--- config.mk ---
export PLATFORM = ihp-sg13g2
export DESIGN_NAME = seq_divider
export DESIGN_NICKNAME = d
export VERILOG_FILES = /design/src/rtl/seq_divider.sv
export SDC_FILE = /design/constraint.sdc
export NUM_CORES = 1
export LEC_CHECK = 0
export BUFFER_PORTS_ARGS = -buffer_cell sg13g2_buf_2
export CAP_MARGIN = 15
export CORE_ASPECT_RATIO = 0.6
export CORE_MARGIN = 20
export CORE_UTILIZATION = 25
export CTS_CLUSTER_DIAMETER = 200
export DETAILED_ROUTE_END_ITERATION = 8
export PLACE_DENSITY = 0.38
export SKIP_LAST_GASP = 1
export SLEW_MARGIN = 40
export SYNTH_ARGS = -nofsm -noshare
export SYNTH_HDL_FRONTEND = slang
export SYNTH_SLANG_ARGS = --single-unit
--- constraint.sdc ---
create_clock -name iClk -period 5 [get_ports iClk]
set_input_delay 0.25 -clock iClk [delete_from_list [all_inputs] [get_ports iClk]]
set_output_delay 0.25 -clock iClk [all_outputs]
set_load 0.01 [all_outputs]
--- src/rtl/seq_divider.sv ---
`timescale 1ns/1ps
`default_nettype none
// ============================================================================
// seq_divider : restoring radix-2 sequential divider, signed/unsigned, full/half
// Revision    : 1.0
// ============================================================================
module seq_divider #(
  parameter int W = 16
) (
  input  logic           iClk,
  input  logic           iRstN,
  input  logic           iStall,
  input  logic           iReq,
  input  logic           iSgn,
  input  logic           iHalf,
  input  logic [2*W-1:0] iNumer,
  input  logic [W-1:0]   iDenom,
  output logic [W-1:0]   oQuotient,
  output logic [W-1:0]   oRemain,
  output logic           oAck,
  output logic [1:0]     oErr,
  output logic           oBusy
);

  localparam int H  = W / 2;
  localparam int CW = $clog2(W);

  localparam logic [1:0] S_IDLE = 2'd0;
  localparam logic [1:0] S_ITER = 2'd1;
  localparam logic [1:0] S_DONE = 2'd2;

  localparam logic [1:0] ERR_NONE = 2'b00;
  localparam logic [1:0] ERR_DZ   = 2'b01;
  localparam logic [1:0] ERR_OVF  = 2'b10;

  localparam logic [CW-1:0] LAST_F = CW'(W - 1);
  localparam logic [CW-1:0] LAST_H = CW'(H - 1);
  localparam logic [W-1:0]  LIM_F  = {1'b1, {(W-1){1'b0}}};
  localparam logic [W-1:0]  LIM_H  = {{H{1'b0}}, 1'b1, {(H-1){1'b0}}};

  logic [1:0]     state_q, state_d;
  logic [CW-1:0]  cnt_q,   cnt_d;
  logic [W-1:0]   rem_q,   rem_d;
  logic [W-1:0]   dq_q,    dq_d;
  logic [W-1:0]   den_q,   den_d;
  logic [2*W-1:0] raw_q,   raw_d;
  logic           nsign_q, nsign_d;
  logic           rsign_q, rsign_d;
  logic           half_q,  half_d;
  logic           sgn_q,   sgn_d;
  logic           dz_q,    dz_d;
  logic           ovf_q,   ovf_d;
  logic           ack_q,   ack_d;
  logic [W-1:0]   quot_q,  quot_d;
  logic [W-1:0]   remo_q,  remo_d;
  logic [1:0]     err_q,   err_d;

  // Operand conditioning at accept time
  logic           w_nsign;
  logic           w_dsign;
  logic [2*W-1:0] w_numf_mag;
  logic [W-1:0]   w_numh_mag;
  logic [W-1:0]   w_denf_mag;
  logic [H-1:0]   w_denh_mag;
  logic [W-1:0]   w_rem_init;
  logic [W-1:0]   w_dq_init;
  logic [W-1:0]   w_den_init;
  logic           w_dz;
  logic           w_ovf;

  always_comb begin
    w_nsign    = iSgn & (iHalf ? iNumer[W-1] : iNumer[2*W-1]);
    w_dsign    = iSgn & (iHalf ? iDenom[H-1] : iDenom[W-1]);
    w_numf_mag = w_nsign ? -iNumer : iNumer;
    w_numh_mag = w_nsign ? -iNumer[W-1:0] : iNumer[W-1:0];
    w_denf_mag = w_dsign ? -iDenom : iDenom;
    w_denh_mag = w_dsign ? -iDenom[H-1:0] : iDenom[H-1:0];
    // Half mode reuses the full datapath: upper numerator half seeds the
    // partial remainder, lower half is left-aligned in the shift register.
    if (iHalf) begin
      w_rem_init = {{H{1'b0}}, w_numh_mag[W-1:H]};
      w_dq_init  = {w_numh_mag[H-1:0], {H{1'b0}}};
      w_den_init = {{H{1'b0}}, w_denh_mag};
    end else begin
      w_rem_init = w_numf_mag[2*W-1:W];
      w_dq_init  = w_numf_mag[W-1:0];
      w_den_init = w_denf_mag;
    end
    w_dz  = iHalf ? (iDenom[H-1:0] == '0) : (iDenom == '0);
    // Quotient cannot fit the active width when the seed already reaches the divisor
    w_ovf = ~w_dz & (w_rem_init >= w_den_init);
  end

  // One restoring step; dq_q shifts dividend bits out the top, quotient bits in the bottom
  logic [W:0]   w_trial;
  logic         w_ge;
  logic [W-1:0] w_diff;
  logic [W-1:0] w_rem_step;
  logic [W-1:0] w_dq_step;

  always_comb begin
    w_trial    = {rem_q, dq_q[W-1]};
    w_ge       = (w_trial >= {1'b0, den_q});
    w_diff     = w_trial[W-1:0] - den_q;
    w_rem_step = w_ge ? w_diff : w_trial[W-1:0];
    w_dq_step  = {dq_q[W-2:0], w_ge};
  end

  // Result formatting applied on the final step
  logic [W-1:0]  w_qmag;
  logic [W-1:0]  w_qneg;
  logic [W-1:0]  w_rneg;
  logic [W-1:0]  w_qres;
  logic [W-1:0]  w_rres;
  logic [W-1:0]  w_lim;
  logic          w_sovf;
  logic [1:0]    w_err;
  logic [CW-1:0] w_last;

  always_comb begin
    w_qmag = half_q ? {{H{1'b0}}, w_dq_step[H-1:0]} : w_dq_step;
    w_lim  = half_q ? LIM_H : LIM_F;
    w_sovf = sgn_q & ((w_qmag > w_lim) | ((w_qmag == w_lim) & ~rsign_q));
    w_qneg = rsign_q ? -w_qmag : w_qmag;
    w_rneg = nsign_q ? -w_rem_step : w_rem_step;
    w_qres = half_q ? {{H{1'b0}}, w_qneg[H-1:0]} : w_qneg;
    w_rres = half_q ? {{H{1'b0}}, w_rneg[H-1:0]} : w_rneg;
    w_err  = dz_q ? ERR_DZ : ((ovf_q | w_sovf) ? ERR_OVF : ERR_NONE);
    w_last = half_q ? LAST_H : LAST_F;
  end

  always_comb begin
    state_d = state_q;
    cnt_d   = cnt_q;
    rem_d   = rem_q;
    dq_d    = dq_q;
    den_d   = den_q;
    raw_d   = raw_q;
    nsign_d = nsign_q;
    rsign_d = rsign_q;
    half_d  = half_q;
    sgn_d   = sgn_q;
    dz_d    = dz_q;
    ovf_d   = ovf_q;
    ack_d   = 1'b0;
    quot_d  = quot_q;
    remo_d  = remo_q;
    err_d   = err_q;
    case (state_q)
      S_IDLE: begin
        if (iReq && !iStall) begin
          state_d = S_ITER;
          cnt_d   = '0;
          rem_d   = w_rem_init;
          dq_d    = w_dq_init;
          den_d   = w_den_init;
          raw_d   = iNumer;
          nsign_d = w_nsign;
          rsign_d = w_nsign ^ w_dsign;
          half_d  = iHalf;
          sgn_d   = iSgn;
          dz_d    = w_dz;
          ovf_d   = w_ovf;
        end
      end
      S_ITER: begin
        rem_d = w_rem_step;
        dq_d  = w_dq_step;
        cnt_d = cnt_q + 1'b1;
        if (cnt_q == w_last) begin
          state_d = S_DONE;
          ack_d   = 1'b1;
          err_d   = w_err;
          if (w_err != ERR_NONE) begin
            quot_d = raw_q[W-1:0];
            remo_d = raw_q[2*W-1:W];
          end else begin
            quot_d = w_qres;
            remo_d = w_rres;
          end
        end
      end
      S_DONE:  state_d = S_IDLE;
      default: state_d = S_IDLE;
    endcase
  end

  always_ff @(posedge iClk) begin
    if (!iRstN) begin
      state_q <= S_IDLE;
      cnt_q   <= '0;
      rem_q   <= '0;
      dq_q    <= '0;
      den_q   <= '0;
      raw_q   <= '0;
      nsign_q <= 1'b0;
      rsign_q <= 1'b0;
      half_q  <= 1'b0;
      sgn_q   <= 1'b0;
      dz_q    <= 1'b0;
      ovf_q   <= 1'b0;
      ack_q   <= 1'b0;
      quot_q  <= '0;
      remo_q  <= '0;
      err_q   <= ERR_NONE;
    end else begin
      state_q <= state_d;
      cnt_q   <= cnt_d;
      rem_q   <= rem_d;
      dq_q    <= dq_d;
      den_q   <= den_d;
      raw_q   <= raw_d;
      nsign_q <= nsign_d;
      rsign_q <= rsign_d;
      half_q  <= half_d;
      sgn_q   <= sgn_d;
      dz_q    <= dz_d;
      ovf_q   <= ovf_d;
      ack_q   <= ack_d;
      quot_q  <= quot_d;
      remo_q  <= remo_d;
      err_q   <= err_d;
    end
  end

  assign oQuotient = quot_q;
  assign oRemain   = remo_q;
  assign oErr      = err_q;
  assign oAck      = ack_q;
  assign oBusy     = (state_q != S_IDLE);

endmodule
`default_nettype wire
==> results_dict.tcl, run 1 <==
set metrics [dict create \
    synth.top_cells.by_area "dfrbpq_1 36%, a21oi_1 7.7%, nand2_1 7.6%" \
    outcome "finished, violations left" \
    maxSlewHeadroom_pct 77.50 \
    powerDensity_mw_per_mm2 193.6 \
    total_leakage_power_nw 3020 \
    fillCellCount 4645 \
    synth.lib_cells_used.distinct 36 \
    timing.final.setup_violations 0 \
    gpl.final_weighted_congestion 0.4854 \
    worstSetupStartpointType "flop" \
    synth.yosys.warnings 1 \
    global_route_wire_length_before_repair_um 78030 \
    boundaryPins 90 \
    htree_num_levels 5 \
    sequentialPowerShare_pct 36.0 \
    ant_nets 0 \
    numPortBuffers 89 \
    worstHoldPathType "primary input to flop" \
    coreArea_mm2 0.06808 \
    worst_ir_drop_vdd_uv 4779 \
    vias 9489 \
    drt_first_pass_iters 4 \
    setup_total_negative_slack_ps 0 \
    setup.worst_path.end_class "flop" \
    drive_above_1_share_pct 9.286 \
    maximum_buffer_depth_of_the_clock_tree 3 \
    finalHoldViolations 0 \
    hpwlAfterDp_um 45230 \
    grt_setup_unrepaired "false" \
    grt_start_max_net_pins 17 \
    detail_route.iter0.violations 366 \
    floorplan.die_area_mm2 0.09292 \
    grt_remaining_overflow 0 \
    max_cap_viol_count 0 \
    synth-seq-area-share_pct 35.79 \
    cts_inserted_buffers 49 \
    final_period_minus_worst_setup_slack_ps 3458 \
    timing.critical_path.slowest_cell_delay_ps 390 \
    max_freq_ghz 0.2892 \
    wl_per_cell_um 34.12 \
    clockRootBuffer "buf_16" \
    grt_antenna_before_repair 0 \
    fin_worst_skew_ps 28.64 \
    fp.dieH_um 244.3 \
    ys_seq_elements 127 \
    cts.sink_count 127 \
    cp_data_arrival_time_ps 3580 \
    first_global_vias 10363 \
    worstPathRequired_ps 5130 \
    placedCellCount 1533 \
    synth-main-ff-cell "dfrbpq_1" \
    slew_viol_final 0 \
    average_size_of_a_mapped_cell_um2 13.03 \
    antenna_cells_inserted 0 \
    core.rowCount 53 \
    part_of_the_power_in_the_clock_network_pct 46.3 \
    pins_over_their_fanout_limit 1 \
    netlist.top_cell.by_area "dfrbpq_1" \
    critical_path.cell_chain "buf_1 > nor2b_1 > a221oi_1 > o21ai_1 > a221oi_1 > o21ai_1 > a21oi_2 > a22oi_1 > a221oi_1 > nor4_2 > nand3_1 > nor2_2 > nor3_1 > nor4_1" \
    instances_no_fill 1583 \
    netSwitchingPower_mw 1.001 \
    grt.total_usage_pct 7.658 \
    violations "max-fanout violations" \
    syn_to_final_growth_pct 21.80 \
    cts_resized 0 \
    critPathMaxFanout 7 \
    post_synth_inst_count 1334 \
    taps 0 \
    wl_um 54020 \
    quantity_of_hold_fixing_buffers_added_after_cts 0 \
    die_width_um 380.4 \
    worst_path_most_repeated_cell "a221oi_1" \
    path_class "flop to flop" \
    initial_utilization_pct 25.53 \
    post-route-period-util_pct 69.16 \
    power.share.combinational_pct 17.6 \
    post_cts.repair.setup_buffers 0 \
    design.final.nets 1638 \
    post_drt_via_cell_ratio 5.994 \
    synth_top_area_share_pct 35.79 \
    timing.critical_path.slowest_stage_cell "o21ai_1" \
    p_int_mw 3.095 \
    post-route-drc-count 0 \
    skew_pair_late_insertion_delay_ps 310 \
    worst-slew-pin-transition_ps 564.2 \
    cts.clk_slew.worst_paths_ps 20 \
    clock_tree_from_tritoncts "done" \
    syn-cell-area_mm2 0.01738 \
    net_sw_share_pct 24.43 \
]
==> layout make-up <==
type | instances | area [um^2] | share of cell area [%]
multi-input combinational | 1038 | 9977 | 47.12
timing repair buffer | 194 | 1569 | 7.412
clock inverter | 1 | 5.443 | 0.02571
sequential | 127 | 6222 | 29.38
clock buffer | 49 | 2223 | 10.50
tie | 127 | 921.7 | 4.353
inverter | 47 | 255.8 | 1.208
==> critical path: cells and delay by family, from the launching register on <==
kind,cells,cell delay [ps]
compound gates,7,1740
buf+inv,1,160
flops,1,210
simple gates,6,1200
==> metrics by stage <==
stage	util [%]	cell area, um^2	setup WS [ps]	hold WS (ps)	total power [mW]
6_report	31.10	21170	1542	169.3	4.099
5_1_grt	31.10	21170	1383	71.45	4.265
4_1_cts	31.10	21170	1616	121.3	4.121
3_5_place_dp	27.83	18950	1612	293.2	2.210
3_3_place_gp	27.83	18950	1622	289.1	2.214
2_1_floorplan	-	18300	2507	275.9	1.965
==> placed cells by master (no fill, tap or decap), types with 2 or more instances in the layout <==
cell | Yosys | final
nor3_1 | 56 | 56
a221oi_1 | 27 | 27
o21ai_1 | 114 | 114
nand2_1 | 181 | 181
nand2b_1 | 32 | 32
a21o_1 | 12 | 12
buf_2 | 2 | 89
nor2_1 | 134 | 134
tiehi | 1 | 127
and3_1 | 5 | 5
xor2_1 | 40 | 40
dfrbpq_1 | 127 | 127
inv_1 | 47 | 48
nor2b_1 | 29 | 29
nand4_1 | 14 | 14
or4_1 | 8 | 8
and4_1 | 6 | 6
nand3b_1 | 6 | 6
mux2_1 | 11 | 11
or2_1 | 18 | 18
buf_1 | 116 | 105
or3_1 | 4 | 4
a22oi_1 | 36 | 36
and2_1 | 31 | 31
nor2_2 | 2 | 2
nand2b_2 | 2 | 2
buf_16 | 0 | 49
nand3_1 | 43 | 43
nor4_2 | 2 | 2
xnor2_1 | 60 | 60
a21oi_1 | 148 | 148
nor4_1 | 14 | 14
==> power by group through the flow <==
| stage | clock [mW] | combinational, mW | sequential (mW) |
|---|---|---|---|
| 3_3_place_gp | 0 | 0.727 | 1.49 |
| 2_1_floorplan | 0 | 0.508 | 1.46 |
| 4_1_cts | 1.92 | 0.726 | 1.48 |
| 3_5_place_dp | 0 | 0.723 | 1.49 |
| 5_1_grt | 1.98 | 0.805 | 1.48 |
| 6_report | 1.90 | 0.723 | 1.48 |
==> worst paths after layout <==
| path | startpoint | endpoint | slack, ps | cells past startpoint |
|---|---|---|---|---|
| worst max-delay path | rem_q[0] | oRemain[12] | 1540 | 14 |
| worst min-delay path | iNumer[11] | raw_q[11] | 170 | 3 |
| worst max register to register | rem_q[0] | oRemain[12] | 1540 | 14 |
| worst min register to register | oQuotient[1] | oQuotient[1] | 290 | 2 |
==> sequential cells by signal (all words and copies together), names as in the netlist <==
| name | cells |
|---|---|
| cnt_q | 4 |
| den_q | 16 |
| dq_q | 16 |
| dz_q | 1 |
| half_q | 1 |
| nsign_q | 1 |
| oAck | 1 |
| oErr | 2 |
| oQuotient | 16 |
| oRemain | 16 |
| ovf_q | 1 |
| raw_q | 32 |
| rem_q | 16 |
| rsign_q | 1 |
| sgn_q | 1 |
| state_q | 2 |
==> cells in the mapped netlist (4+ instances only) <==
library cell,n
nand3_1,43
or2_1,18
a21oi_1,148
and2_1,31
a221oi_1,27
nand4_1,14
or3_1,4
or4_1,8
xnor2_1,60
dfrbpq_1,127
and3_1,5
nand3b_1,6
buf_1,116
nand2b_1,32
nand2_1,181
o21ai_1,114
a22oi_1,36
and4_1,6
nor2_1,134
a21o_1,12
inv_1,47
nor2b_1,29
nor4_1,14
xor2_1,40
mux2_1,11
nor3_1,56
==> cells by family after synthesis <==
group | Yosys count | share of synthesized area (%)
xor gates and xnor gates | 100 | 8.351
other | 1 | 0.04175
muxes | 11 | 1.148
DFF | 127 | 35.79
buffers and inverters | 168 | 6.774
AOI/OAI and AO/OA | 338 | 19.14
and+or+nand+nor | 589 | 28.76
==> routing by layer <==
metal   vias to the layer above  wire [um]  part of all wire, %  track usage (%)
Metal5                        -         23                0.043                0
Metal4                        2        420                 0.78          0.05543
Metal3                       63      31840                   59            16.60
Metal2                     4415      21740                   40            13.52
Metal1                     5009          -                    -                -
No activity file was read; power rests on OpenSTA's default activity.
==> run 2: changes to the inputs <==
- ABC_AREA: unset -> 1
- clock period: 5 -> 3.24 ns (I/O delays scaled with it)
==> results_dict.tcl, run 2 <==
set metrics [dict create \
    net_sw_share_pct 24.11 \
    worst_path_most_repeated_cell "nand2_2" \
    timing.critical_path.slowest_cell_delay_ps 200 \
    cts.clk_slew.worst_paths_ps 20 \
    path_class "flop to flop" \
    grt_remaining_overflow 0 \
    drt_first_pass_iters 5 \
    fin_worst_skew_ps 5.389 \
    cts.sink_count 127 \
    floorplan.die_area_mm2 0.08434 \
    maxSlewHeadroom_pct 82.42 \
    netSwitchingPower_mw 1.557 \
    synth.lib_cells_used.distinct 34 \
    sequentialPowerShare_pct 35.0 \
    detail_route.iter0.violations 323 \
    power.share.combinational_pct 19.4 \
    whs_ps 53.25 \
    violations "max-fanout violations" \
    numPortBuffers 89 \
    cts_inserted_buffers 49 \
    timing.final.setup_violations 0 \
    part_of_the_power_in_the_clock_network_pct 45.5 \
    pins_over_their_fanout_limit 1 \
    coreArea_mm2 0.06078 \
    worstHoldPathType "primary input to flop" \
    taps 0 \
    worst_hold_path.num_cells 3 \
    synth-seq-area-share_pct 40.05 \
    synth_most_common_cell "nand2_1" \
    design.final.nets 1596 \
    instances_no_fill 1541 \
    final-seq-area_mm2 0.006222 \
    average_size_of_a_mapped_cell_um2 13.15 \
    metal4_wirelength_um 539 \
    gpl.final_weighted_congestion 0.4924 \
    outcome "finished, violations left" \
    critical_path.reg2reg.startpoint "den_q[0]" \
    total_area_of_multi_input_combinational_cells_mm2 0.007938 \
    ys_seq_elements 127 \
    clock_tree_from_tritoncts "done" \
    p_int_mw 4.899 \
    worst_setup_path_startpoint "den_q[0]" \
    post_drt_via_cell_ratio 5.524 \
    cp_data_arrival_time_ps 3160 \
    first_global_vias 9128 \
    powerDensity_mw_per_mm2 320.4 \
    synth.yosys.warnings 1 \
    wl_metal2_um 19440 \
    slew_viol_final 0 \
    max_cap_viol_count 0 \
    core.rowCount 50 \
    worstSetupStartpointType "flop" \
    ant_nets 0 \
    worst-slew-pin-transition_ps 440.8 \
    post-route-drc-count 0 \
    timing.final.ws_setup_ps 247.8 \
    netlist.top_cell.by_area "dfrbpq_1" \
    maximum_buffer_depth_of_the_clock_tree 3 \
    initial_utilization_pct 25.56 \
    worst_min_path_start "iSgn" \
    skew_pair_late_insertion_delay_ps 290 \
    hpwlAfterDp_um 39870 \
    grt.total_usage_pct 7.431 \
    syn_to_final_growth_pct 29.76 \
    critPathMaxFanout 4 \
    syn-cell-area_mm2 0.01553 \
    registers.top_by_ff_count "raw_q" \
    post_synth_inst_count 1181 \
    global_route_wire_length_before_repair_um 69070 \
    drive_above_1_share_pct 14.08 \
    number_of_flip_flops_in_the_largest_register 32 \
    max_freq_ghz 0.3342 \
    final_period_minus_worst_setup_slack_ps 2992 \
    worst_r2r_endpoint "oRemain[14]" \
    clockRootBuffer "buf_16" \
    fp.dieH_um 233.1 \
    reg2reg_setup_slack_ps 250 \
    post-route-period-util_pct 92.35 \
    synth.top_cells.by_area "dfrbpq_1 40%, nand2_1 10%, o21ai_1 8.6%" \
    placedCellCount 1470 \
    fillCellCount 4183 \
    total_length_of_routed_metal3_wires_um 27830 \
    finalHoldViolations 0 \
    total_leakage_power_nw 2615 \
    vias 8512 \
    top_layer "Metal4" \
    htree_num_levels 5 \
    reg2regPathDepth 31 \
    post-place-ws_ps -69.65 \
    timing.critical_path.slowest_stage_cell "nand4_1" \
    setup_total_negative_slack_ps 0 \
    synth_commonest_cells "214 x nand2_1, 147 x o21ai_1, 146 x a21oi_1" \
    antenna_cells_inserted 0 \
    final_cell_mix "205 x nand2_1, 147 x o21ai_1, 146 x a21oi_1" \
    synth-main-ff-cell "dfrbpq_1" \
    synth_top_area_share_pct 40.05 \
    wl_per_cell_um 31.02 \
    setup.worst_path.end_class "flop" \
    grt_start_max_net_pins 17 \
    boundaryPins 90 \
    worst_hold_path.endpoint "sgn_q" \
    layout.cells.most_common "nand2_1" \
    grt_antenna_before_repair 0 \
    die_width_um 361.8 \
    worst_ir_drop_vdd_uv 5164 \
    quantity_of_hold_fixing_buffers_added_after_cts 0 \
    grt_setup_unrepaired "true" \
    wl_um 47800 \
    worstPathRequired_ps 3410 \
]
run 2: cell type report:
type                       count  share of cell area [%]
inverter                     134                   3.933
clock buffer                  49                   11.03
tie                          127                   4.572
clock inverter                 1                 0.02700
sequential                   127                   30.86
timing repair buffer         242                   10.20
multi-input combinational    861                   39.38
run 2: per-stage QoR:
| step | cell area, um^2 | utilization [%] | total power, mW |
|---|---|---|---|
| 2_1_floorplan | 16450 | - | 3.005 |
| 3_3_place_gp | 17680 | 29.09 | 3.471 |
| 3_5_place_dp | 17680 | 29.09 | 3.461 |
| 4_1_cts | 19910 | 32.75 | 6.418 |
| 5_1_grt | 20160 | 33.16 | 6.723 |
| 6_report | 20160 | 33.16 | 6.459 |
run 2: power by group through the flow:
stage | clock, mW | sequential, mW | combinational, mW
CTS | 2.96 | 2.26 | 1.19
floorplan | 0 | 2.26 | 0.744
global placement | 0 | 2.28 | 1.19
global route | 3.05 | 2.27 | 1.41
detailed placement | 0 | 2.28 | 1.18
finish | 2.94 | 2.26 | 1.26
run 2: kinds of logic (layout without fill, tap and decap cells):
family | count (synthesis) | count (layout) | share of synthesized area, %
AOI/OAI and AO/OA | 333 | 333 | 20.34
xor gates and xnor gates | 60 | 60 | 5.606
buffers and inverters | 192 | 426 | 9.087
DFF | 127 | 127 | 40.05
muxes | 3 | 3 | 0.3504
other | 1 | 127 | 0.04672
and+or+nand+nor | 465 | 465 | 24.52
run 2: worst max-delay path, delay by kind of cell, from the launching register on:
kind                   cells  cell delay (ps)
buffers and inverters      4              340
AO/OA/AOI/OAI              3              320
flip-flops                 1              180
AND/OR/NAND/NOR           24             2030
run 2: worst max path at each step:
stage / to / slack (ps) / cells after the start
final: oRemain[14] / 250 / 31
after global routing: oRemain[14] / -100 / 32
after CTS: oRemain[14] / 130 / 32
after detailed placement: ovf_q / -70 / 34
after global placement: ovf_q / -50 / 34
after floorplan: oRemain[15] / 600 / 29
run 2: metal layers:
metal / global-route usage (%) / vias to the layer above
Metal1: - / 4581
Metal2: 13.59 / 3837
Metal3: 15.77 / 94
Metal4: 0 / 0
Metal5: 0 / -
run 2: repair_timing:
| action | 4_1_cts | 5_1_grt |
|---|---|---|
| resized for setup | 0 | 15 |
| setup endpoints to repair | 0 | 8 |
| setup buffers | 0 | 21 |
==> run 3: changes to the inputs <==
- ABC_AREA: 1 -> 0
==> results_dict.tcl, run 3 (synthesis gave the netlist of run 1 again) <==
set metrics [dict create \
    pins_over_their_fanout_limit 1 \
    final_cell_mix "181 x nand2_1, 148 x a21oi_1, 134 x nor2_1" \
    worst_ir_drop_vdd_uv 6089 \
    post-place-ws_ps 396.9 \
    post-route-period-util_pct 88.19 \
    reg2reg_setup_slack_ps 380 \
    clockRootBuffer "buf_16" \
    slew_viol_final 0 \
    antenna_cells_inserted 0 \
    number_of_flip_flops_in_the_largest_register 32 \
    wl_um 55510 \
    syn_to_final_growth_pct 22.67 \
    worstSetupStartpointType "flop" \
    floorplan.die_area_mm2 0.09292 \
    grt_start_max_net_pins 17 \
    registers.top_by_ff_count "raw_q" \
    critPathMaxFanout 8 \
    post-route-drc-count 0 \
    post_drt_via_cell_ratio 5.968 \
    timing.final.ws_setup_ps 382.5 \
    setup.worst_path.end_class "flop" \
    worstPathRequired_ps 3400 \
    whs_ps 73.40 \
    placed_area_mm2 0.01910 \
    cp_data_arrival_time_ps 3010 \
    placedCellCount 1553 \
    worst_r2r_endpoint "oRemain[12]" \
    die_width_um 380.4 \
    maxSlewHeadroom_pct 78.90 \
    quantity_of_hold_fixing_buffers_added_after_cts 0 \
    reg2regPathDepth 14 \
    timing.final.setup_violations 0 \
    numPortBuffers 89 \
    vias 9567 \
    final-seq-area_mm2 0.006222 \
    grt.total_usage_pct 7.855 \
    finish.instance_area_mm2 0.02132 \
    path_buf_inv 1 \
    grt_setup_unrepaired "false" \
    total_area_of_multi_input_combinational_cells_mm2 0.009977 \
    worst-slew-pin-transition_ps 529.2 \
    critical_path.reg2reg.startpoint "rem_q[0]" \
    layout.cells.most_common "nand2_1" \
    wl_per_cell_um 34.63 \
    path_delay_family "compound AO/OA/AOI/OAI gates" \
    worst_min_path_start "iNumer[27]" \
    timing.critical_path.slowest_stage_cell "a21oi_1" \
    clock_tree_from_tritoncts "done" \
    path_class "flop to flop" \
    worst_path_most_repeated_cell "a21o_1" \
    design.final.nets 1658 \
    gpl.final_weighted_congestion 0.4830 \
    ant_nets 0 \
    core.rowCount 53 \
    setup_total_negative_slack_ps 0 \
    worst_hold_path.endpoint "raw_q[27]" \
    initial_utilization_pct 25.53 \
    critical_path.cell_chain "nor2b_1 > a221oi_1 > o21ai_1 > a221oi_1 > or2_2 > a21o_1 > a21o_1 > and4_1 > a21oi_1 > buf_1 > a21o_1 > nor4_1 > and2_1 > nor4_1" \
    drt_first_pass_iters 4 \
    final_period_minus_worst_setup_slack_ps 2857 \
    worstHoldPathType "primary input to flop" \
    htree_num_levels 5 \
    fillCellCount 4707 \
    max_freq_ghz 0.3500 \
    cts.sink_count 127 \
    boundaryPins 90 \
    finalHoldViolations 0 \
    maximum_buffer_depth_of_the_clock_tree 3 \
    post_cts.repair.setup_buffers 0 \
    worst_hold_path.num_cells 3 \
    power.total_mw 6.420 \
    grt_remaining_overflow 0 \
    taps 0 \
    detail_route.iter0.violations 314 \
    cts_resized 0 \
    coreArea_mm2 0.06808 \
    post-route-util_pct 31.32 \
    total_leakage_power_nw 2997 \
    outcome "finished, violations left" \
    max_cap_viol_count 0 \
    instances_no_fill 1603 \
    drive_above_1_share_pct 9.357 \
    skew_pair_late_insertion_delay_ps 300 \
    hpwlAfterDp_um 45830 \
    cts_inserted_buffers 49 \
    cts.clk_slew.worst_paths_ps 20 \
    powerDensity_mw_per_mm2 301.1 \
    timing.critical_path.slowest_cell_delay_ps 390 \
    grt_antenna_before_repair 0 \
    first_global_vias 10325 \
    fin_worst_skew_ps 17.26 \
    global_route_wire_length_before_repair_um 80040 \
    violations "max-fanout violations" \
    fp.dieH_um 244.3 \
]
==> run 3: changes by cell type in the layout (fill, tap and decap cells not counted), moves of 20 or more <==
| cell | delta |
|---|---|
| and2_1 | +28 |
| inv_1 | -76 |
| nand2_1 | -24 |
| nand2_2 | -30 |
| nor2_1 | +39 |
| nor2b_1 | +20 |
| nor3_1 | +45 |
| o21ai_1 | -33 |
| xnor2_1 | +22 |
==> run 3: routing by layer <==
metal	wire length (um)	vias up	part of all wire, %	track usage [%]
Metal4	379	3	0.68	0
Metal1	-	5053	-	-
Metal3	32470	83	59	16.76
Metal2	22650	4428	41	14.25
Metal5	7	-	0.013	0
==> run 3: where the power goes <==
group | internal (mW) | switching (mW) | total, mW
logic | 0.397 | 0.783 | 1.18
clock network | 2.19 | 0.774 | 2.97
registers | 2.21 | 0.0610 | 2.28
total | 4.80 | 1.62 | 6.42
==> run 3: how the worst max path moves through the flow <==
stage	cells after the start	slack, ps	from	endpoint
3_3_place_gp	14	490	rem_q[0]	oRemain[11]
4_1_cts	14	410	rem_q[0]	oRemain[12]
6_report	14	380	rem_q[0]	oRemain[12]
5_1_grt	15	250	rem_q[8]	oRemain[2]
3_5_place_dp	14	400	rem_q[0]	oRemain[12]
2_1_floorplan	15	750	rem_q[0]	oRemain[14]
==> run 3: area by class of cell <==
class	count	share of cell area, %
tie	127	4.322
multi-input combinational	1038	46.79
clock buffer	49	10.42
sequential	127	29.18
clock inverter	1	0.02553
inverter	47	1.200
timing repair buffer	214	8.066
==> run 3: tightest hold or removal path, cell delays in order <==
cell	delay, ps
buf_2	80
nand2_1	50
a21oi_1	50
